This run uses the ASAP7 PDK with modified .lib files. The gates' delay, capacitance and power values were changed, so the results differ from those of the original ASAP7. The other PDK files (.lef, .gds, wire RC) are unchanged.

===== src/rtl/regfile_write_arbiter_if.sv =====
// Request/response bundle between the two writeback sources and the regfile
// write-port arbiter, including the registered write port and debug outputs.
interface regfile_write_arbiter_if #(
  parameter int DATA_W = 64,
  parameter int ADDR_W = 5
);
  logic              a_valid;
  logic              a_ready;
  logic [ADDR_W-1:0] a_addr;
  logic [DATA_W-1:0] a_data;
  logic              b_valid;
  logic              b_ready;
  logic [ADDR_W-1:0] b_addr;
  logic [DATA_W-1:0] b_data;
  logic              wr_en;
  logic [ADDR_W-1:0] wr_addr;
  logic [DATA_W-1:0] wr_data;
  logic              b_forced;
  logic [3:0]        wait_cnt;

  modport master (
    output a_valid, a_addr, a_data, b_valid, b_addr, b_data,
    input  a_ready, b_ready, wr_en, wr_addr, wr_data, b_forced, wait_cnt
  );

  modport slave (
    input  a_valid, a_addr, a_data, b_valid, b_addr, b_data,
    output a_ready, b_ready, wr_en, wr_addr, wr_data, b_forced, wait_cnt
  );
endinterface


===== src/rtl/regfile_write_arbiter.sv =====
// Fixed-priority (A over B) arbiter for the single regfile write port, with a
// starvation counter that forces a B grant after MAX_WAIT lost contentions.
module regfile_write_arbiter #(
  parameter int DATA_W   = 64,
  parameter int ADDR_W   = 5,
  parameter int MAX_WAIT = 3,
  parameter int ZERO_REG = 31
) (
  input  logic                   clk,
  input  logic                   reset,
  regfile_write_arbiter_if.slave bus
);

  localparam logic [3:0]        CNT_MAX   = 4'(MAX_WAIT);
  localparam logic [ADDR_W-1:0] ZERO_ADDR = ADDR_W'(ZERO_REG);

  typedef enum logic [1:0] {
    GNT_NONE     = 2'd0,
    GNT_A        = 2'd1,
    GNT_B        = 2'd2,
    GNT_B_FORCED = 2'd3
  } grant_e;

  grant_e            grant_s;
  logic [3:0]        wait_cnt_q, wait_cnt_d;
  logic              wr_en_q, wr_en_d;
  logic [ADDR_W-1:0] wr_addr_q, wr_addr_d;
  logic [DATA_W-1:0] wr_data_q, wr_data_d;
  logic              b_forced_q, b_forced_d;

  // Grant decision and starvation-counter next state.
  always_comb begin
    grant_s    = GNT_NONE;
    wait_cnt_d = wait_cnt_q;
    if (reset) begin
      grant_s    = GNT_NONE;
      wait_cnt_d = 4'd0;
    end else begin
      case ({bus.a_valid, bus.b_valid})
        2'b10: grant_s = GNT_A;
        2'b01: begin
          grant_s    = GNT_B;
          wait_cnt_d = 4'd0;
        end
        2'b11: begin
          if (wait_cnt_q >= CNT_MAX) begin
            grant_s    = GNT_B_FORCED;
            wait_cnt_d = 4'd0;
          end else begin
            grant_s    = GNT_A;
            wait_cnt_d = wait_cnt_q + 4'd1;
          end
        end
        default: grant_s = GNT_NONE;
      endcase
    end
  end

  assign bus.a_ready = (grant_s == GNT_A);
  assign bus.b_ready = (grant_s == GNT_B) || (grant_s == GNT_B_FORCED);

  // Next write-port values; XZR writes are accepted but never enabled.
  always_comb begin
    wr_en_d    = 1'b0;
    wr_addr_d  = wr_addr_q;
    wr_data_d  = wr_data_q;
    b_forced_d = 1'b0;
    case (grant_s)
      GNT_A: begin
        wr_en_d   = (bus.a_addr != ZERO_ADDR);
        wr_addr_d = bus.a_addr;
        wr_data_d = bus.a_data;
      end
      GNT_B, GNT_B_FORCED: begin
        wr_en_d    = (bus.b_addr != ZERO_ADDR);
        wr_addr_d  = bus.b_addr;
        wr_data_d  = bus.b_data;
        b_forced_d = (grant_s == GNT_B_FORCED);
      end
      default: begin
        wr_en_d    = 1'b0;
        b_forced_d = 1'b0;
      end
    endcase
  end

  // State and output registers.
  always_ff @(posedge clk) begin
    if (reset) begin
      wait_cnt_q <= 4'd0;
      wr_en_q    <= 1'b0;
      wr_addr_q  <= '0;
      wr_data_q  <= '0;
      b_forced_q <= 1'b0;
    end else begin
      wait_cnt_q <= wait_cnt_d;
      wr_en_q    <= wr_en_d;
      wr_addr_q  <= wr_addr_d;
      wr_data_q  <= wr_data_d;
      b_forced_q <= b_forced_d;
    end
  end

  assign bus.wr_en    = wr_en_q;
  assign bus.wr_addr  = wr_addr_q;
  assign bus.wr_data  = wr_data_q;
  assign bus.b_forced = b_forced_q;
  assign bus.wait_cnt = wait_cnt_q;

endmodule


===== src/flat_wrapper.sv =====
// flat-port wrapper written by rule: the top's interface ports become plain ports
module regfile_write_arbiter_flat 
#(
  parameter int DATA_W   = 64,
  parameter int ADDR_W   = 5,
  parameter int MAX_WAIT = 3,
  parameter int ZERO_REG = 31
)
  (clk, reset, bus_a_valid, bus_a_addr, bus_a_data, bus_b_valid, bus_b_addr, bus_b_data, bus_a_ready, bus_b_ready, bus_wr_en, bus_wr_addr, bus_wr_data, bus_b_forced, bus_wait_cnt);
  regfile_write_arbiter_if #(.DATA_W(DATA_W), .ADDR_W(ADDR_W)) bus_i ();
  input  logic clk;
  input  logic reset;
  input wire logic [$bits(bus_i.a_valid)-1:0] bus_a_valid;
  input wire logic [$bits(bus_i.a_addr)-1:0] bus_a_addr;
  input wire logic [$bits(bus_i.a_data)-1:0] bus_a_data;
  input wire logic [$bits(bus_i.b_valid)-1:0] bus_b_valid;
  input wire logic [$bits(bus_i.b_addr)-1:0] bus_b_addr;
  input wire logic [$bits(bus_i.b_data)-1:0] bus_b_data;
  output wire logic [$bits(bus_i.a_ready)-1:0] bus_a_ready;
  output wire logic [$bits(bus_i.b_ready)-1:0] bus_b_ready;
  output wire logic [$bits(bus_i.wr_en)-1:0] bus_wr_en;
  output wire logic [$bits(bus_i.wr_addr)-1:0] bus_wr_addr;
  output wire logic [$bits(bus_i.wr_data)-1:0] bus_wr_data;
  output wire logic [$bits(bus_i.b_forced)-1:0] bus_b_forced;
  output wire logic [$bits(bus_i.wait_cnt)-1:0] bus_wait_cnt;
  assign bus_i.a_valid = bus_a_valid;
  assign bus_i.a_addr = bus_a_addr;
  assign bus_i.a_data = bus_a_data;
  assign bus_i.b_valid = bus_b_valid;
  assign bus_i.b_addr = bus_b_addr;
  assign bus_i.b_data = bus_b_data;
  assign bus_a_ready = bus_i.a_ready;
  assign bus_b_ready = bus_i.b_ready;
  assign bus_wr_en = bus_i.wr_en;
  assign bus_wr_addr = bus_i.wr_addr;
  assign bus_wr_data = bus_i.wr_data;
  assign bus_b_forced = bus_i.b_forced;
  assign bus_wait_cnt = bus_i.wait_cnt;
  regfile_write_arbiter #(.DATA_W(DATA_W), .ADDR_W(ADDR_W), .MAX_WAIT(MAX_WAIT), .ZERO_REG(ZERO_REG)) u_core (.clk(clk), .reset(reset), .bus(bus_i));
endmodule

===== config.mk =====
export PLATFORM = asap7
export DESIGN_NAME = regfile_write_arbiter_flat
export DESIGN_NICKNAME = d
export VERILOG_FILES = /design/src/rtl/regfile_write_arbiter_if.sv /design/src/rtl/regfile_write_arbiter.sv /design/src/flat_wrapper.sv
export SDC_FILE = /design/constraint.sdc
export NUM_CORES = 1
export LEC_CHECK = 0
export ABC_AREA = 1
export BC_NLDM_LIB_FILES = /design/modified/asap7sc7p5t_AO_RVT_FF_nldm_211120.lib /design/modified/asap7sc7p5t_INVBUF_RVT_FF_nldm_220122.lib /design/modified/asap7sc7p5t_OA_RVT_FF_nldm_211120.lib /design/modified/asap7sc7p5t_SIMPLE_RVT_FF_nldm_211120.lib /design/modified/asap7sc7p5t_SEQ_RVT_FF_nldm_220123.lib
export BUFFER_PORTS_ARGS = -buffer_cell BUFx2_ASAP7_75t_R
export CORE_MARGIN = 2
export CORE_UTILIZATION = 53
export CORNER = BC
export DETAILED_ROUTE_END_ITERATION = 12
export PLACE_DENSITY = 0.94
export SLEW_MARGIN = 25
export SYNTH_ARGS = -nofsm -noshare
export SYNTH_HDL_FRONTEND = slang
export SYNTH_SLANG_ARGS = --single-unit

===== constraint.sdc =====
# times in ps, capacitances in fF
create_clock -name clk -period 550 [get_ports clk]
set_clock_uncertainty 15 [all_clocks]
set_input_delay 110 -clock clk [delete_from_list [all_inputs] [get_ports clk]]
set_output_delay 110 -clock clk [all_outputs]
set_load 1 [all_outputs]

===== asap7_excerpts/config.mk =====
# Some lines of asap7/config.mk
# The design's config.mk overrides what is set with ?=.
export DONT_USE_CELLS          = *x1p*_ASAP7* *xp*_ASAP7*
export DONT_USE_CELLS          += SDF* ICG*
export PLACE_DENSITY ?= 0.60
export MIN_ROUTING_LAYER       ?= M2
export MIN_CLK_ROUTING_LAYER   ?= M4
export MAX_ROUTING_LAYER       ?= M7

===== asap7_excerpts/tech.lef =====
# Some lines of asap7/lef/asap7_tech_1x_201209.lef
LAYER M2
  TYPE ROUTING ;
  DIRECTION HORIZONTAL ;
  WIDTH 0.018 ;
  PITCH 0.045 0.036 ;
END M2
LAYER M3
  TYPE ROUTING ;
  DIRECTION VERTICAL ;
  PITCH 0.036 ;
  WIDTH 0.018 ;
END M3
LAYER M4
  TYPE ROUTING ;
  DIRECTION HORIZONTAL ;
  PITCH 0.048 ;
  WIDTH 0.024 ;
END M4
LAYER M5
  TYPE ROUTING ;
  DIRECTION VERTICAL ;
  PITCH 0.048 ;
  WIDTH 0.024 ;
END M5
LAYER M6
  TYPE ROUTING ;
  DIRECTION HORIZONTAL ;
  PITCH 0.064 ;
  WIDTH 0.032 ;
END M6
LAYER M7
  TYPE ROUTING ;
  DIRECTION VERTICAL ;
  PITCH 0.064 ;
  WIDTH 0.032 ;
  TYPE ROUTING ;
  DIRECTION VERTICAL ;
END M7
# Some lines of asap7/lef/asap7sc7p5t_28_R_1x_220121a.lef
SITE asap7sc7p5t
  CLASS CORE ;
  SIZE 0.054 BY 0.270 ;
END asap7sc7p5t

===== asap7_excerpts/setRC.tcl =====
# Some lines of asap7/setRC.tcl
# kohm/um and fF/um, for estimates until the routed wires are extracted.
set_layer_rc -layer M2 -resistance 4.62311E-02 -capacitance 1.84542E-01
set_layer_rc -layer M3 -resistance 3.63251E-02 -capacitance 1.53955E-01
set_layer_rc -layer M4 -resistance 2.03083E-02 -capacitance 1.89434E-01
set_layer_rc -layer M5 -resistance 1.93005E-02 -capacitance 1.71593E-01
set_layer_rc -layer M6 -resistance 1.18619E-02 -capacitance 1.76146E-01
set_layer_rc -layer M7 -resistance 1.25311E-02 -capacitance 1.47030E-01
set_wire_rc -signal -resistance 3.23151E-02 -capacitance 1.73323E-01
set_wire_rc -clock -resistance 5.13971E-02 -capacitance 1.44549E-01

===== asap7_excerpts/modified/cells.lib =====
/* modified .lib (not the original values) */
/* Excerpt of the modified library that the flow read. Cells: for some kinds of gate, the type with
   the most total area after synthesis of the first run. Some cells of the worst setup path after
   layout of the first run are included. Some of that path's arcs have their delay table, with only
   the index points near the path's slews and loads. Further tables are examples, with their first
   few index points only. Units and nominal conditions, the same in each file, are given once.
   Everything else is left out. */
/* /design/modified/asap7sc7p5t_AO_RVT_FF_nldm_211120.lib (modified) */
library (asap7sc7p5t_AO_RVT_FF_nldm_211120) {
  delay_model : table_lookup;
  capacitive_load_unit (1,ff);
  leakage_power_unit : "1pW";
  time_unit : "1ps";
  voltage_unit : "1V";
  nom_voltage : 0.77;
  lu_table_template (delay_template_7x7_x1) {
    variable_1 : input_net_transition;
    variable_2 : total_output_net_capacitance;
  }
  power_lut_template (power_template_7x7_x1) {
    variable_1 : input_transition_time;
    variable_2 : total_output_net_capacitance;
  }
  cell (AOI21x1_ASAP7_75t_R) {
    area : 0.11664;
    leakage_power () {
      value : 55.7469;
    }
    pin (Y) {
      direction : output;
      function : "(!A1 * !B) + (!A2 * !B)";
      max_capacitance : 23.04;
      timing () {
        related_pin : "A1";
        timing_sense : negative_unate;
        timing_type : combinational;
        cell_rise (delay_template_7x7_x1) {
          index_1 ("5, 10, 20");
          index_2 ("0.36, 0.72, 1.44");
          values ( \
            "7.22145, 8.47529, 10.8643", \
            "8.3591, 9.75299, 12.1834", \
            "9.9156, 11.5206, 14.3861" \
          );
        }
      }
      internal_power () {
        related_pin : "B";
        when : "(!A1 * !A2)";
        rise_power (power_template_7x7_x1) {
          index_1 ("5, 10, 20");
          index_2 ("0.36, 0.72");
          values ( \
            "0.328048, 0.332878", \
            "0.322527, 0.325207", \
            "0.326815, 0.327773" \
          );
        }
      }
    }
    pin (A1) {
      direction : input;
      capacitance : 1.21499;
      rise_capacitance : 1.19881;
      fall_capacitance : 1.21499;
    }
    pin (A2) {
      direction : input;
      capacitance : 1.06797;
      rise_capacitance : 1.06706;
      fall_capacitance : 1.06797;
    }
    pin (B) {
      direction : input;
      capacitance : 1.21679;
      rise_capacitance : 1.21679;
      fall_capacitance : 1.21435;
    }
  }
}
/* /design/modified/asap7sc7p5t_INVBUF_RVT_FF_nldm_220122.lib (modified) */
library (asap7sc7p5t_INVBUF_RVT_FF_nldm_211120) {
  lu_table_template (delay_template_7x7_x1) {
    variable_1 : input_net_transition;
    variable_2 : total_output_net_capacitance;
  }
  cell (BUFx2_ASAP7_75t_R) {
    area : 0.0729;
    leakage_power () {
      value : 83.4995;
    }
    pin (Y) {
      direction : output;
      function : "A";
      max_capacitance : 92.16;
      timing () {
        related_pin : "A";
        timing_sense : positive_unate;
        timing_type : combinational;
        cell_rise (delay_template_7x7_x1) {
          index_1 ("5, 10, 20, 40");
          index_2 ("1.44, 2.88");
          values ( \
            "16.5546, 19.5381", \
            "18.5437, 21.5197", \
            "22.0689, 25.0263", \
            "26.8548, 29.9074" \
          );
        }
        cell_fall (delay_template_7x7_x1) {
          index_1 ("5, 10, 20");
          index_2 ("1.44, 2.88");
          values ( \
            "17.2797, 20.1311", \
            "19.3926, 22.2462", \
            "23.4246, 26.2894" \
          );
        }
      }
    }
    pin (A) {
      direction : input;
      capacitance : 0.41547;
      rise_capacitance : 0.41547;
      fall_capacitance : 0.415228;
    }
  }
  cell (INVx1_ASAP7_75t_R) {
    area : 0.04374;
    leakage_power () {
      value : 15.0035;
    }
    pin (Y) {
      direction : output;
      function : "!A";
      max_capacitance : 46.08;
      timing () {
        related_pin : "A";
        timing_sense : negative_unate;
        timing_type : combinational;
        cell_rise (delay_template_7x7_x1) {
          index_1 ("5, 10, 20");
          index_2 ("1.44, 2.88, 5.76, 11.52");
          values ( \
            "7.9582, 12.2512, 20.7187, 37.6443", \
            "9.8251, 14.0988, 22.6103, 39.5018", \
            "12.9412, 18.0032, 26.5192, 43.3571" \
          );
        }
      }
    }
    pin (A) {
      direction : input;
      capacitance : 0.656367;
      rise_capacitance : 0.656331;
      fall_capacitance : 0.656367;
    }
  }
}
/* /design/modified/asap7sc7p5t_OA_RVT_FF_nldm_211120.lib (modified) */
library (asap7sc7p5t_OA_RVT_FF_nldm_211120) {
  lu_table_template (delay_template_7x7_x1) {
    variable_1 : input_net_transition;
    variable_2 : total_output_net_capacitance;
  }
  power_lut_template (power_template_7x7_x1) {
    variable_1 : input_transition_time;
    variable_2 : total_output_net_capacitance;
  }
  cell (OAI21x1_ASAP7_75t_R) {
    area : 0.11664;
    leakage_power () {
      value : 55.8605;
    }
    pin (Y) {
      direction : output;
      function : "(!A1 * !A2) + (!B)";
      max_capacitance : 46.08;
      timing () {
        related_pin : "A1";
        timing_sense : negative_unate;
        timing_type : combinational;
        cell_rise (delay_template_7x7_x1) {
          index_1 ("5, 10, 20");
          index_2 ("0.72, 1.44, 2.88");
          values ( \
            "13.0372, 16.3135, 22.6524", \
            "15.6115, 18.8363, 25.1946", \
            "19.9076, 23.8964, 30.7073" \
          );
        }
      }
      internal_power () {
        related_pin : "B";
        when : "(!A1 * A2)";
        rise_power (power_template_7x7_x1) {
          index_1 ("5, 10, 20");
          index_2 ("0.72, 1.44, 2.88");
          values ( \
            "0.430398, 0.43872, 0.450295", \
            "0.420427, 0.425449, 0.43606", \
            "0.420546, 0.424357, 0.428328" \
          );
        }
      }
    }
    pin (A1) {
      direction : input;
      capacitance : 0.917015;
      rise_capacitance : 0.917015;
      fall_capacitance : 0.906441;
    }
    pin (A2) {
      direction : input;
      capacitance : 0.798401;
      rise_capacitance : 0.797431;
      fall_capacitance : 0.798401;
    }
    pin (B) {
      direction : input;
      capacitance : 1.02038;
      rise_capacitance : 1.01992;
      fall_capacitance : 1.02038;
    }
  }
}
/* /design/modified/asap7sc7p5t_SIMPLE_RVT_FF_nldm_211120.lib (modified) */
library (asap7sc7p5t_SIMPLE_RVT_FF_nldm_250407) {
  lu_table_template (delay_template_7x7) {
    variable_1 : input_net_transition;
    variable_2 : total_output_net_capacitance;
  }
  cell (AND3x4_ASAP7_75t_R) {
    area : 0.20412;
    cell_leakage_power : 111.18;
    leakage_power () {
      value : 111.18;
    }
    pin (Y) {
      direction : output;
      function : "(A * B * C)";
      max_capacitance : 184.32;
      timing () {
        related_pin : "A";
        timing_sense : positive_unate;
        timing_type : combinational;
        cell_rise (delay_template_7x7) {
          index_1 ("40, 80, 160");
          index_2 ("2.88, 5.76, 11.52");
          values ( \
            "38.6771, 42.9695, 50.1006", \
            "46.2655, 50.5455, 57.5546", \
            "55.5688, 60.0564, 67.1751" \
          );
        }
      }
    }
    pin (A) {
      direction : input;
      capacitance : 0.889913;
      rise_capacitance : 0.888249;
      fall_capacitance : 0.889913;
    }
    pin (B) {
      direction : input;
      capacitance : 0.853382;
      rise_capacitance : 0.853382;
      fall_capacitance : 0.826913;
    }
    pin (C) {
      direction : input;
      capacitance : 0.882476;
      rise_capacitance : 0.882476;
      fall_capacitance : 0.855096;
    }
  }
  cell (NAND2x2_ASAP7_75t_R) {
    area : 0.1458;
    cell_leakage_power : 68.6421;
    leakage_power () {
      value : 68.6421;
    }
    pin (Y) {
      direction : output;
      function : "(!A) + (!B)";
      max_capacitance : 92.16;
      timing () {
        related_pin : "A";
        timing_sense : negative_unate;
        timing_type : combinational;
        cell_rise (delay_template_7x7) {
          index_1 ("40, 80, 160");
          index_2 ("1.44, 2.88");
          values ( \
            "27.0227, 32.1786", \
            "37.0938, 43.8072", \
            "52.352, 61.2609" \
          );
        }
      }
    }
    pin (A) {
      direction : input;
      capacitance : 2.14107;
      rise_capacitance : 2.14107;
      fall_capacitance : 2.07691;
    }
    pin (B) {
      direction : input;
      capacitance : 2.2662;
      rise_capacitance : 2.26231;
      fall_capacitance : 2.2662;
    }
  }
  cell (NOR2x1_ASAP7_75t_R) {
    area : 0.08748;
    cell_leakage_power : 21.1015;
    leakage_power () {
      value : 21.1015;
    }
    pin (Y) {
      direction : output;
      function : "(!A * !B)";
      max_capacitance : 46.08;
    }
    pin (A) {
      direction : input;
      capacitance : 0.773502;
      rise_capacitance : 0.747452;
      fall_capacitance : 0.773502;
    }
    pin (B) {
      direction : input;
      capacitance : 0.783975;
      rise_capacitance : 0.783975;
      fall_capacitance : 0.782583;
    }
  }
  cell (NOR2x2_ASAP7_75t_R) {
    area : 0.1458;
    pin (Y) {
      direction : output;
      function : "(!A * !B)";
      max_capacitance : 92.16;
      timing () {
        related_pin : "B";
        timing_sense : negative_unate;
        timing_type : combinational;
        cell_fall (delay_template_7x7) {
          index_1 ("10, 20, 40, 80");
          index_2 ("5.76, 11.52, 23.04");
          values ( \
            "16.5253, 25.4085, 42.9291", \
            "20.4708, 29.4827, 47.0631", \
            "26.1728, 37.3407, 55.4009", \
            "33.8299, 48.5654, 71.0785" \
          );
        }
      }
    }
    pin (A) {
      direction : input;
      capacitance : 1.4969;
      rise_capacitance : 1.44753;
      fall_capacitance : 1.4969;
    }
    pin (B) {
      direction : input;
      capacitance : 1.58087;
      rise_capacitance : 1.58087;
      fall_capacitance : 1.57788;
    }
  }
  cell (TIELOx1_ASAP7_75t_R) {
    area : 0.04374;
    cell_leakage_power : 0.944717;
    leakage_power () {
      value : 0.944717;
    }
    pin (L) {
      direction : output;
      function : "0";
    }
  }
}
/* /design/modified/asap7sc7p5t_SEQ_RVT_FF_nldm_220123.lib (modified) */
library (asap7sc7p5t_SEQ_RVT_FF_nldm_220123) {
  lu_table_template (delay_template_7x7) {
    variable_1 : input_net_transition;
    variable_2 : total_output_net_capacitance;
  }
  power_lut_template (passive_power_template_7x1) {
    variable_1 : input_transition_time;
  }
  cell (DFFHQNx1_ASAP7_75t_R) {
    area : 0.2916;
    leakage_power () {
      value : 102.475;
    }
    pin (QN) {
      direction : output;
      function : "IQN";
      max_capacitance : 46.08;
      timing () {
        related_pin : "CLK";
        timing_sense : non_unate;
        timing_type : rising_edge;
        cell_rise (delay_template_7x7) {
          index_1 ("5, 10, 20");
          index_2 ("0.72, 1.44, 2.88");
          values ( \
            "54.0078, 59.3379, 68.0526", \
            "56.5245, 61.7909, 70.5155", \
            "60.6267, 65.96, 74.6731" \
          );
        }
      }
    }
    pin (CLK) {
      direction : input;
      capacitance : 0.495909;
      rise_capacitance : 0.491577;
      fall_capacitance : 0.495909;
      internal_power () {
        when : "(!D * !QN)";
        fall_power (passive_power_template_7x1) {
          index_1 ("5, 10");
          values ( \
            "0.59125, 0.586477" \
          );
        }
      }
    }
    pin (D) {
      direction : input;
      capacitance : 0.590282;
      rise_capacitance : 0.590282;
      fall_capacitance : 0.588293;
    }
    ff (IQN,IQNN) {
      clocked_on : "CLK";
      next_state : "!D";
    }
  }
}

(results with the modified .lib)
Word-level counts from Yosys, hierarchy flattened
Cells that the tools add are included.
W data, S select, Z words.
{"block": "totals", "elab_cells": 29, "reg_bits": 75, "inputBits": 142, "out_inout_bits": 77}
{"block": "classes", "n_mux": 8, "reduce_logical": 5, "n_lt_le_gt_ge": 1, "add_sub_neg": 1, "n_bitwise": 1, "n_eq_ne": 8}
{"op": "$pmux W64 S2", "count": 1}
{"op": "$ne A5 B5 Y1 const B", "count": 2}
{"op": "$pmux W5 S2", "count": 1}
{"op": "$eq A2 B2 Y1 const B", "count": 4}
{"op": "$pmux W4 S2", "count": 1}
{"op": "$pmux W2 S3", "count": 1}
{"op": "$add A4 B1 Y4 const B", "count": 1}
{"op": "$eq A2 B1 Y1 const B", "count": 2}
{"op": "$ge A4 B2 Y1 const B", "count": 1}
{"op": "$mux W2", "count": 2}
{"op": "$mux W4", "count": 1}
{"op": "$reduce_bool A2 Y1", "count": 2}
{"op": "$reduce_or A2 Y1", "count": 2}
{"op": "$pmux W1 S2", "count": 1}
{"op": "$logic_or A1 B1 Y1", "count": 1}
{"op": "$not A1 Y1", "count": 1}

Depth between registers and ports, before layout
Gate-level depths: netlist of the first run.
{"block": "logic_depth", "word_depth": 8, "depth_mapped": 9, "ltp_nobuf": 9}

Worst setup path before layout of the first run
OpenSTA, ideal clock, no wires.
{"block": "synth_path", "path_kind": "input-to-output", "startpoint": "in reset", "endpoint": "out bus_a_ready", "n_path_buf": 3, "path_slack_ps": 160.7, "stages": 6, "arrival_time_ps": 264.3, "required_ps": 425.0, "path_cell_list": "BUFx3 -> NOR2x2 -> NAND2x2 -> BUFx3 -> BUFx6f -> AND3x4"}
{"block": "synth_between", "elab_chain_len": 2}
{"element": "from (decl)", "line": "flat_wrapper.sv:12", "rtl": "input logic reset;"}
{"element": "$mux W2", "line": "regfile_write_arbiter.sv:35", "rtl": "if (reset) begin"}
{"element": "$eq A2 B1 Y1", "line": "regfile_write_arbiter.sv:59", "rtl": "assign bus.a_ready = (grant_s == GNT_A);"}
{"element": "to (decl)", "line": "flat_wrapper.sv:19", "rtl": "output wire logic [$bits(bus_i.a_ready)-1:0] bus_a_ready;"}
Every way passes these cells.

Final worst setup path of the first run
{"block": "layout_path", "startpoint": "in bus_b_valid", "endpoint": "out bus_a_ready"}
{"block": "layout_between", "elab_chain_len": 4, "elab_cells_between_ends": 6, "cone_classes": "4 x eq/ne; 2 x mux"}
{"element": "from (decl)", "line": "flat_wrapper.sv:16", "rtl": "input wire logic [$bits(bus_i.b_valid)-1:0] bus_b_valid;"}
{"element": "$eq A2 B2 Y1 / $eq A2 B1 Y1 (equally long branches)", "line": "regfile_write_arbiter.sv:39", "rtl": "case ({bus.a_valid, bus.b_valid})"}
{"element": "$pmux W2 S3 (*)", "line": "regfile_write_arbiter.sv:39"}
{"element": "$mux W2 (*)", "line": "regfile_write_arbiter.sv:35"}
{"element": "$eq A2 B1 Y1 (*)", "line": "regfile_write_arbiter.sv:59"}
Every way passes the cells marked *; elsewhere a longest branch is shown, timed or not.

Use of the excerpt's cells after synthesis of the first run
{"lib_cell": "DFFHQNx1", "count": 73, "area_um2": 21.287}
{"lib_cell": "AOI21x1", "count": 73, "area_um2": 8.515}
{"lib_cell": "OAI21x1", "count": 65, "area_um2": 7.582}
{"lib_cell": "INVx1", "count": 158, "area_um2": 6.911}
{"lib_cell": "BUFx2", "count": 36, "area_um2": 2.624}
{"lib_cell": "NOR2x1", "count": 14, "area_um2": 1.225}
{"lib_cell": "AND3x4", "count": 1, "area_um2": 0.204}
{"lib_cell": "NAND2x2", "count": 1, "area_um2": 0.146}
{"lib_cell": "NOR2x2", "count": 1, "area_um2": 0.146}
{"lib_cell": "TIELOx1", "count": 1, "area_um2": 0.044}
{"lib_cell": "types not in the excerpt (10)", "count": 153, "area_um2": 15.061}
{"lib_cell": "all cells", "count": 576, "area_um2": 63.744}

Slew, load and delay along the final worst setup path of the first run
Loads are pin plus wire capacitance. Wire resistance can move a delay away from a plain table lookup.
{"block": "layout_path_start", "path_kind": "input-to-output", "input_arrival_ps": 110.0}
{"lib_cell": "BUFx2", "pins": "A to Y", "edges": "fall to fall", "wire_delay_in_ps": 0.0, "input_slew_ps": 0.1, "load_cap_fF": 2.73, "arc_delay_ps": 17.7}
{"lib_cell": "INVx1", "pins": "A to Y", "edges": "fall to rise", "wire_delay_in_ps": 0.2, "input_slew_ps": 13.2, "load_cap_fF": 3.46, "arc_delay_ps": 16.9}
{"lib_cell": "NOR2x2", "pins": "B to Y", "edges": "rise to fall", "wire_delay_in_ps": 0.2, "input_slew_ps": 26.7, "load_cap_fF": 21.70, "arc_delay_ps": 43.1}
{"lib_cell": "NAND2x2", "pins": "A to Y", "edges": "fall to rise", "wire_delay_in_ps": 1.3, "input_slew_ps": 85.8, "load_cap_fF": 2.53, "arc_delay_ps": 43.4}
{"lib_cell": "AND3x4", "pins": "A to Y", "edges": "rise to rise", "wire_delay_in_ps": 0.2, "input_slew_ps": 45.4, "load_cap_fF": 0.48, "arc_delay_ps": 36.1}
{"lib_cell": "BUFx2", "pins": "A to Y", "edges": "rise to rise", "wire_delay_in_ps": 0.0, "input_slew_ps": 12.5, "load_cap_fF": 1.65, "arc_delay_ps": 19.8}
{"block": "layout_capture", "arrival_time_ps": 289.2, "required_ps": 425.0, "path_slack_ps": 135.8}

(results with the modified .lib)
==> impl_metrics.csv, run 1 <==
group,metric,value,unit
run_status,outcome,"complete, no violations",
final_layout,final-seq-area,21.3,um2
logic_synthesis,synthAdderAreaFrac,0,%
flow_run,drv_cap,0,
routing,dr.first_iter.drc_count,120,
setup_path,end_kind,"primary output",
setup_path,critPathLaunchType,"input pin",
logic_synthesis,synth_compound_area_share,45.9,%
routing,vias,5497,
clocking,cts_tree,"built",
logic_synthesis,syn_area_per_cell,0.111,um2
clocking,cts_root_buffer,"BUFx4",
timing,worst_slack,136,ps
place,io_buffers,216,
timing,fmax,2.41,GHz
final_layout,antenna_cells,0,
timing,slew_viol_final,0,
power,power_density,5400,nW/um2
final_layout,fin_cells,850,
timing,timing.final.crit_share,75.3,%
place,pre_cts_ws,106,ps
timing,setup_viol,0,
logic_synthesis,synth_area,63.7,um2
setup_path,path_buf_inv,3,
final_layout,final_nets,907,
setup_path,cp.required,425,ps
global_routing,grt_pass1_wl,2740,um
setup_path,crit_slowest_cell,"NAND2x2",
floorplanning,start_util,54.1,%
final_layout,layout_common_cells,"BUFx2 (216), INVx1 (158), AOI21x1 (73), DFFHQNx1 (73), OA21x2 (69)",
logic_synthesis,synth_comb_area_leader,"compound AO/OA/AOI/OAI gates",
min_path,hp-class,"in2reg",
clocking,hold_buffers,0,
clocking,cts_setup_buffers,0,
global_routing,use_m4,6.20,%
power,power_frac_seq,41.2,%
global_routing,grt_max_degree,71,
logic_synthesis,synth_cell_types,20,
logic_synthesis,synth-xor-area-share,0,%
global_routing,grt_use_m3,18.6,%
logic_synthesis,synth_seq_cells,73,
routing,route.m4.wl,257,um
routing,drt-wirelength-per-cell,2.07,um
setup_path,path_max_fanout,21,
timing,finalCriticalPeriod,414,ps
floorplanning,die_h,15.0,um
final_layout,drive_above_1_share,40.8,%
power,leakagePower,0.0280,uW
power,pwr-share-clk,25.9,%
timing,setup_tns,0,ps
logic_synthesis,syn-instance-count,576,
setup_path,arrival,289,ps
routing,firstDrtPassIters,4,
power,peakVddDrop,0.00269,V
global_routing,overflow,0,
routing,routed_via_density,6.47,
floorplanning,row_count,40,
logic_synthesis,yosysWarnings,1,
setup_path,max_stage_delay,43,ps
routing,ant_nets,0,
final_layout,utilization,68.2,%
floorplanning,die_w,15.0,um
power,p_sw,148,uW
final_layout,multi_input_area,31.8,um2
timing,slew_headroom,39.4,%
power,combPwrFrac,32.9,%
power,swShare,34.2,%
routing,routedLengthm2,548,um
setup_path,cp_cell_sequence,"BUFx2 > INVx1 > NOR2x2 > NAND2x2 > AND3x4 > BUFx2",
setup_path,path_common_cell,"BUFx2",
place,place_congestion,0.563,
floorplanning,die-area,224,um2
floorplanning,fp.coreArea,118,um2
final_layout,area_growth,26.0,%
clocking,clock_latency,58,ps
timing,hold_violations,0,
global_routing,grt_pass1_vias,5367,
global_routing,grt_busiest_layer,"M3",
timing,rsz0062_at_grt,"no",
global_routing,track_usage,9.30,%
power,p_int,286,uW
routing,wl_m3,811,um
timing,tightest_slew,194,ps
clocking,clock-sinks,73,
floorplanning,boundaryPins,219,
final_layout,layout_commonest_cell,"BUFx2",
clocking,clock_path_buffers,2,
global_routing,use_m2,16.2,%
routing,drt-total-wl,1760,um
routing,drcViolationCount,0,
place,dp_hpwl,1410,um
logic_synthesis,ys_seq_area_share,33.4,%
final_layout,fillers,607,
power,totalPowerFinal,434,uW
clocking,cts_buffers,9,
place,dp_cells,834,
clocking,htree_levels,3,
setup_path,worstSetupPathType,"in2out",
clocking,cts.clk_slew.worst_paths,23,ps
clocking,cts_resized,0,
setup_path,path_delay_family,"simple AND/OR/NAND/NOR gates",
logic_synthesis,synth_simple_gate_area_share,3.98,%
flip-flops by register name (all words and copies together) (netlist names):
register,cells
u_core.bus.b_forced,1
u_core.bus.wait_cnt,2
u_core.bus.wr_addr,5
u_core.bus.wr_data,64
u_core.bus.wr_en,1
Yosys cell counts:
| library cell | n | area [um2] |
|---|---|---|
| AND3x1 | 2 | 0.175 |
| AND3x4 | 1 | 0.204 |
| AO21x1 | 64 | 5.60 |
| AOI211x1 | 1 | 0.175 |
| AOI21x1 | 73 | 8.51 |
| AOI221x1 | 1 | 0.204 |
| BUFx2 | 36 | 2.62 |
| BUFx3 | 7 | 0.612 |
| BUFx6f | 3 | 0.437 |
| DFFHQNx1 | 73 | 21.3 |
| INVx1 | 158 | 6.91 |
| INVx2 | 1 | 0.0583 |
| NAND2x2 | 1 | 0.146 |
| NOR2x1 | 14 | 1.22 |
| NOR2x2 | 1 | 0.146 |
| NOR3x1 | 4 | 0.642 |
| OA211x2 | 1 | 0.117 |
| OA21x2 | 69 | 7.04 |
| OAI21x1 | 65 | 7.58 |
| TIELOx1 | 1 | 0.0437 |
power groups by stage:
stage | sequential (uW) | clock [uW] | combinational (uW)
after global placement | 184 | 0 | 141
after detailed placement | 185 | 0 | 144
after global routing | 180 | 121 | 151
after floorplan | 184 | 0 | 96.4
after CTS | 179 | 114 | 144
final | 179 | 112 | 143
metal layers:
layer	share of wire (%)	up-vias
M1	-	2186
M2	31	2768
M3	46	408
M4	15	135
M5	8.2	0
M6	0	0
M7	0	-
worst register-to-register path, delay by kind of cell, from the launching register on:
kind                   cells  stage delay [ps]
AOI/OAI and AO/OA          2              105
buffers and inverters      1               86
DFF                        1               80
and+or+nand+nor            2               44
layout make-up:
class	instances	area share, %
tie	2	0.109
clock buffer	10	1.25
tap	80	2.90
sequential	73	26.5
inverter	159	8.68
timing repair buffer	223	20.4
multi-input combinational	297	39.6
clock inverter	6	0.508
final timing paths:
check | startpoint | end | slack [ps] | depth (start not counted)
worst max-delay path | bus_b_valid | bus_a_ready | 136 | 6
worst min-delay path | bus_b_valid | u_core.bus.wait_cnt[1]$_SDFFE_PP0P_ | 47 | 2
worst max register to register | u_core.bus.wait_cnt[1]$_SDFFE_PP0P_ | u_core.bus.wr_addr[0]$_SDFFE_PP0P_ | 202 | 5
worst min register to register | u_core.bus.wait_cnt[1]$_SDFFE_PP0P_ | u_core.bus.wait_cnt[1]$_SDFFE_PP0P_ | 65 | 1
cells by family (layout without fill, tap and decap cells):
logic type             after synthesis  count (layout)
flip-flops                          73              73
AO/OA/AOI/OAI                      274             274
buffers and inverters              205             398
AND/OR/NAND/NOR                     23              23
other                                1               2
metrics by stage:
step | hold slack (ps) | cell area (um2)
after floorplan | 56.9 | 63.8
after global placement | 60.8 | 78.9
after detailed placement | 63.7 | 78.9
after CTS | 45.7 | 80.3
after global routing | 45.7 | 80.3
final | 47.0 | 80.3
(Power assumes the default switching activity.)
==> run 2, diff against run 1 <==
Settings changed: CORE_UTILIZATION 53 to 45, PLACE_DENSITY 0.94 to 0.86.
Clock period 550 ps to 360 ps, I/O delays scaled along.
(results with the modified .lib)
==> impl_metrics.csv, run 2 (synthesis results as in run 1) <==
group,metric,value,unit
floorplanning,die_w,15.9,um
floorplanning,die_h,15.9,um
clocking,cts_buffers,9,
final_layout,layout_commonest_cell,"BUFx2",
clocking,cts_resized,0,
clocking,clock_path_buffers,2,
timing,rsz0062_at_grt,"no",
setup_path,path_delay_family,"flip-flops",
floorplanning,die-area,253,um2
floorplanning,fp.coreArea,137,um2
clocking,cts_tree,"built",
setup_path,path_max_fanout,9,
timing,setup_tns,0,ps
run_status,outcome,"complete, no violations",
setup_path,path_depth,5,
setup_path,crit_slowest_cell,"DFFHQNx1",
global_routing,grt_max_degree,71,
clocking,clock_latency,59,ps
clocking,hold_buffers,0,
setup_path,cp_cell_sequence,"OAI21x1 > NAND2x2 > BUFx3 > INVx1 > BUFx2",
global_routing,track_usage,8.02,%
clocking,cts.clk_slew.worst_paths,21,ps
routing,vias,5384,
min_path,hold_path_depth,2,
final_layout,final_nets,915,
routing,routed_via_density,6.23,
power,power_density,8350,nW/um2
routing,dr.first_iter.drc_count,139,
timing,setup_viol,0,
power,totalPowerFinal,681,uW
final_layout,drive_above_1_share,41.4,%
place,dp_hpwl,1360,um
timing,fmax,2.91,GHz
place,dp_cells,845,
timing,slew_viol_final,0,
global_routing,grt_pass1_vias,5028,
setup_path,cp.required,273,ps
routing,drt-wirelength-per-cell,1.99,um
place,place_congestion,0.571,
setup_path,worstSetupPathType,"reg2out",
timing,finalCriticalPeriod,343,ps
global_routing,overflow,0,
routing,firstDrtPassIters,4,
final_layout,largest_reg_flops,64,
final_layout,area_growth,27.9,%
power,peakVddDrop,0.00338,V
routing,ant_nets,0,
setup_path,arrival,256,ps
timing,slew_headroom,64.8,%
floorplanning,start_util,46.4,%
setup_path,max_stage_delay,73,ps
routing,drt-total-wl,1720,um
setup_path,end_kind,"primary output",
place,io_buffers,216,
final_layout,fin_cells,864,
routing,drcViolationCount,0,
global_routing,grt_pass1_wl,2560,um
setup_path,critPathLaunchType,"flip-flop",
setup_path,worstRegToRegCells,8,
clocking,cts_root_buffer,"BUFx4",
clocking,htree_levels,3,
clocking,clock-sinks,73,
final_layout,antenna_cells,0,
flow_run,drv_cap,0,
floorplanning,boundaryPins,219,
timing,hold_violations,0,
floorplanning,row_count,43,
min_path,hp-class,"in2reg",
final_layout,layout_common_cells,"BUFx2 (216), INVx1 (158), AOI21x1 (73), DFFHQNx1 (73), OA21x2 (69)",
power,leakagePower,0.0293,uW
timing,tightest_slew,113,ps
setup_path,path_buf_inv,3,
timing,timing.final.crit_share,95.4,%
-- run 2: cell count changes in the layout (fill, tap and decap cells not counted), sizes merged --
cell  before  now
BUF      233  244
INV      165  162
-- run 2: worst register-to-register path, stage delays in order (launching register included) --
cell and delay [ps]:
DFFHQNx1 73, OAI21x1 42, BUFx6f 52, AOI21x1 23, NOR2x1 19, NOR2x1 17
AOI21x1 13, NOR2x1 11, INVx1 10
-- run 2: power breakdown --
part	leakage, uW	internal, uW	switching (uW)
Clock	0.00112	89.3	100
Sequential	0.00779	266	7.23
Combinational	0.0204	106	112
Total	0.0293	461	219
-- run 2: layer usage --
metal	GRT usage (%)	wire length [um]	part of all wire, %	vias to the layer above
M7	0	0	0	-
M6	0	0	0	0
M5	5.23	188	11	0
M4	5.67	265	15	146
M3	14.5	715	42	372
M2	14.5	546	32	2664
M1	-	-	-	2202
-- run 2: cell type report --
| type | count | area, um2 |
|---|---|---|
| inverters | 159 | 6.97 |
| multi-input cells | 297 | 31.8 |
| flip-flops and latches | 73 | 21.3 |
| clock inverters | 3 | 0.190 |
| fillers | 797 | 55.8 |
| tie cells | 2 | 0.0875 |
| clock buffers | 13 | 1.41 |
| well taps | 86 | 2.51 |
| repair buffers | 231 | 17.2 |
-- run 2: per-stage QoR --
stage / hold WS [ps] / util (%) / instance area, um2 / worst slack (ps)
2_1_floorplan: 53.1 / - / 63.8 / 46.7
5_1_grt: 7.35 / 59.4 / 81.5 / 5.37
6_report: 10.7 / 59.4 / 81.5 / 16.7
3_3_place_gp: 60.9 / 58.0 / 79.7 / 52.1
4_1_cts: 7.14 / 59.2 / 81.3 / 8.46
3_5_place_dp: 65.1 / 58.0 / 79.7 / 48.9
-- run 2: path summary, 6_finish.rpt --
kind	startpoint	slack, ps	to
hold reg to reg	u_core.bus.wr_data[19]$_SDFFE_PP0P_	72	u_core.bus.wr_data[19]$_SDFFE_PP0P_
setup reg to reg	u_core.bus.wait_cnt[1]$_SDFFE_PP0P_	74	u_core.bus.wr_en$_SDFF_PP0_
setup / recovery	u_core.bus.wait_cnt[1]$_SDFFE_PP0P_	17	bus_b_ready
hold / removal	bus_b_valid	11	u_core.bus.wait_cnt[1]$_SDFFE_PP0P_
-- run 2: what timing repair did --
action,in CTS,in global routing
setup buffers,0,3
endpoints found under the setup margin,0,1
endpoints found under the hold margin,0,0
==> run 3, diff against run 2 <==
Settings changed: CORE_UTILIZATION 45 to 50, PLACE_DENSITY 0.86 to 0.9.
Clock period 360 ps to 345 ps, I/O delays scaled along.
(results with the modified .lib)
==> impl_metrics.csv, run 3 (synthesis results as in run 1) <==
group,metric,value,unit
final_layout,area_growth,28.3,%
power,peakVddDrop,0.00558,V
floorplanning,die-area,234,um2
timing,tightest_slew,118,ps
place,dp_hpwl,1460,um
clocking,clock_latency,59,ps
timing,hold-worst-slack,5.09,ps
routing,drt-total-wl,1810,um
final_layout,final_cell_area,81.8,um2
routing,vias,5544,
setup_path,worstRegToRegCells,9,
global_routing,grt_pass1_vias,5455,
setup_path,path_depth,5,
run_status,outcome,"complete, no violations",
final_layout,antenna_cells,0,
floorplanning,fp.coreArea,124,um2
power,power_density,8950,nW/um2
power,leakagePower,0.0296,uW
timing,slew_headroom,63.2,%
floorplanning,die_h,15.3,um
setup_path,path_buf_inv,3,
setup_path,end_kind,"primary output",
setup_path,worstSetupPathType,"reg2out",
final_layout,largest_reg_flops,64,
clocking,cts.clk_slew.worst_paths,23,ps
place,placed_area,79.7,um2
clocking,cts_tree,"built",
timing,slew_viol_final,0,
global_routing,grt_max_degree,71,
clocking,clock_path_buffers,2,
routing,drt-wirelength-per-cell,2.10,um
place,io_buffers,216,
timing,setup_tns,0,ps
timing,setup_viol,0,
timing,fmax,3.05,GHz
setup_path,path_max_fanout,9,
global_routing,grt_pass1_wl,2750,um
final_layout,drive_above_1_share,41.6,%
routing,dr.first_iter.drc_count,156,
clocking,htree_levels,3,
final_layout,layout_common_cells,"BUFx2 (216), INVx1 (158), AOI21x1 (73), DFFHQNx1 (73), OA21x2 (69)",
global_routing,grt_busiest_layer,"M3",
timing,rsz0062_at_grt,"no",
clocking,cts_buffers,9,
power,totalPowerFinal,732,uW
place,pre_cts_ws,32.8,ps
floorplanning,boundaryPins,219,
floorplanning,row_count,41,
routing,routed_via_density,6.42,
global_routing,track_usage,9.26,%
setup_path,arrival,243,ps
timing,worst_slack,17.6,ps
global_routing,use_m4,7.67,%
flow_run,drv_cap,0,
floorplanning,start_util,51.3,%
final_layout,layout_commonest_cell,"BUFx2",
timing,timing.final.crit_share,94.9,%
place,place_congestion,0.574,
min_path,hp-class,"in2reg",
setup_path,critPathLaunchType,"flip-flop",
setup_path,max_stage_delay,68,ps
clocking,clock-sinks,73,
clocking,cts_root_buffer,"BUFx4",
global_routing,grt_use_m3,17.5,%
routing,firstDrtPassIters,4,
final_layout,final_nets,918,
min_path,hold_path_depth,2,
routing,drcViolationCount,0,
floorplanning,die_w,15.3,um
setup_path,path_delay_family,"flip-flops",
setup_path,cp.required,261,ps
setup_path,crit_slowest_cell,"DFFHQNx1",
timing,hold_violations,0,
global_routing,overflow,0,
setup_path,cp_cell_sequence,"OAI21x1 > NAND2x2 > BUFx3 > INVx1 > BUFx2",
timing,finalCriticalPeriod,327,ps
global_routing,use_m2,15.9,%
routing,ant_nets,0,
## run 3: changes by cell type in the layout (fill, tap and decap cells not counted)
cell and delta:
INVx5 +1, INVx4 +1, BUFx12 +1, INVx2 -1
BUFx6f -1, BUFx3 +2
## run 3: power by group
group,switching [uW],total [uW],internal (uW)
sequential,7.39,285,277
combinational,119,230,111
clock,114,218,104
## run 3: area by class of cell
class,instances,area [um2]
timing repair buffer,234,17.4
tie,2,0.0875
multi-input combinational,297,31.8
clock inverter,4,0.321
tap,82,2.39
inverter,159,6.97
fill,644,42.5
clock buffer,12,1.47
sequential,73,21.3
## run 3: routing by layer
metal / part of all wire [%] / routed length (um)
M6: 0 / 0
M7: 0 / 0
M5: 9.7 / 175
M3: 43 / 784
M2: 29 / 519
M4: 18 / 332
## run 3: path summary, 6_finish.rpt
| check | startpoint | to | slack [ps] |
|---|---|---|---|
| worst max-delay path | u_core.bus.wait_cnt[1]$_SDFFE_PP0P_ | bus_b_ready | 18 |
| worst min-delay path | bus_b_valid | u_core.bus.wait_cnt[1]$_SDFFE_PP0P_ | 5 |
| worst max register to register | u_core.bus.wait_cnt[1]$_SDFFE_PP0P_ | u_core.bus.wr_en$_SDFF_PP0_ | 55 |
| worst min register to register | u_core.bus.wait_cnt[1]$_SDFFE_PP0P_ | u_core.bus.wait_cnt[1]$_SDFFE_PP0P_ | 72 |
## run 3: worst register-to-register path, stage delays in order (launching register included)
cell	delay [ps]
DFFHQNx1	68
OAI21x1	37
BUFx3	26
BUFx6f	38
AOI21x1	25
NOR2x1	20
NOR2x1	17
AOI21x1	13
NOR2x1	11
INVx1	9
## run 3: stage by stage
stage | utilization [%] | instances
2_1_floorplan | - | 577
3_3_place_gp | 64.1 | 843
3_5_place_dp | 64.1 | 843
4_1_cts | 65.6 | 861
5_1_grt | 65.8 | 863
6_report | 65.8 | 863
## run 3: repair_timing
item                                    4_1_cts  5_1_grt
resized for setup                             0        0
cloned                                        0        0
endpoints found under the setup margin        1        1
pin swaps                                     1        0
setup buffers                                 2        2
hold buffers                                  0        0
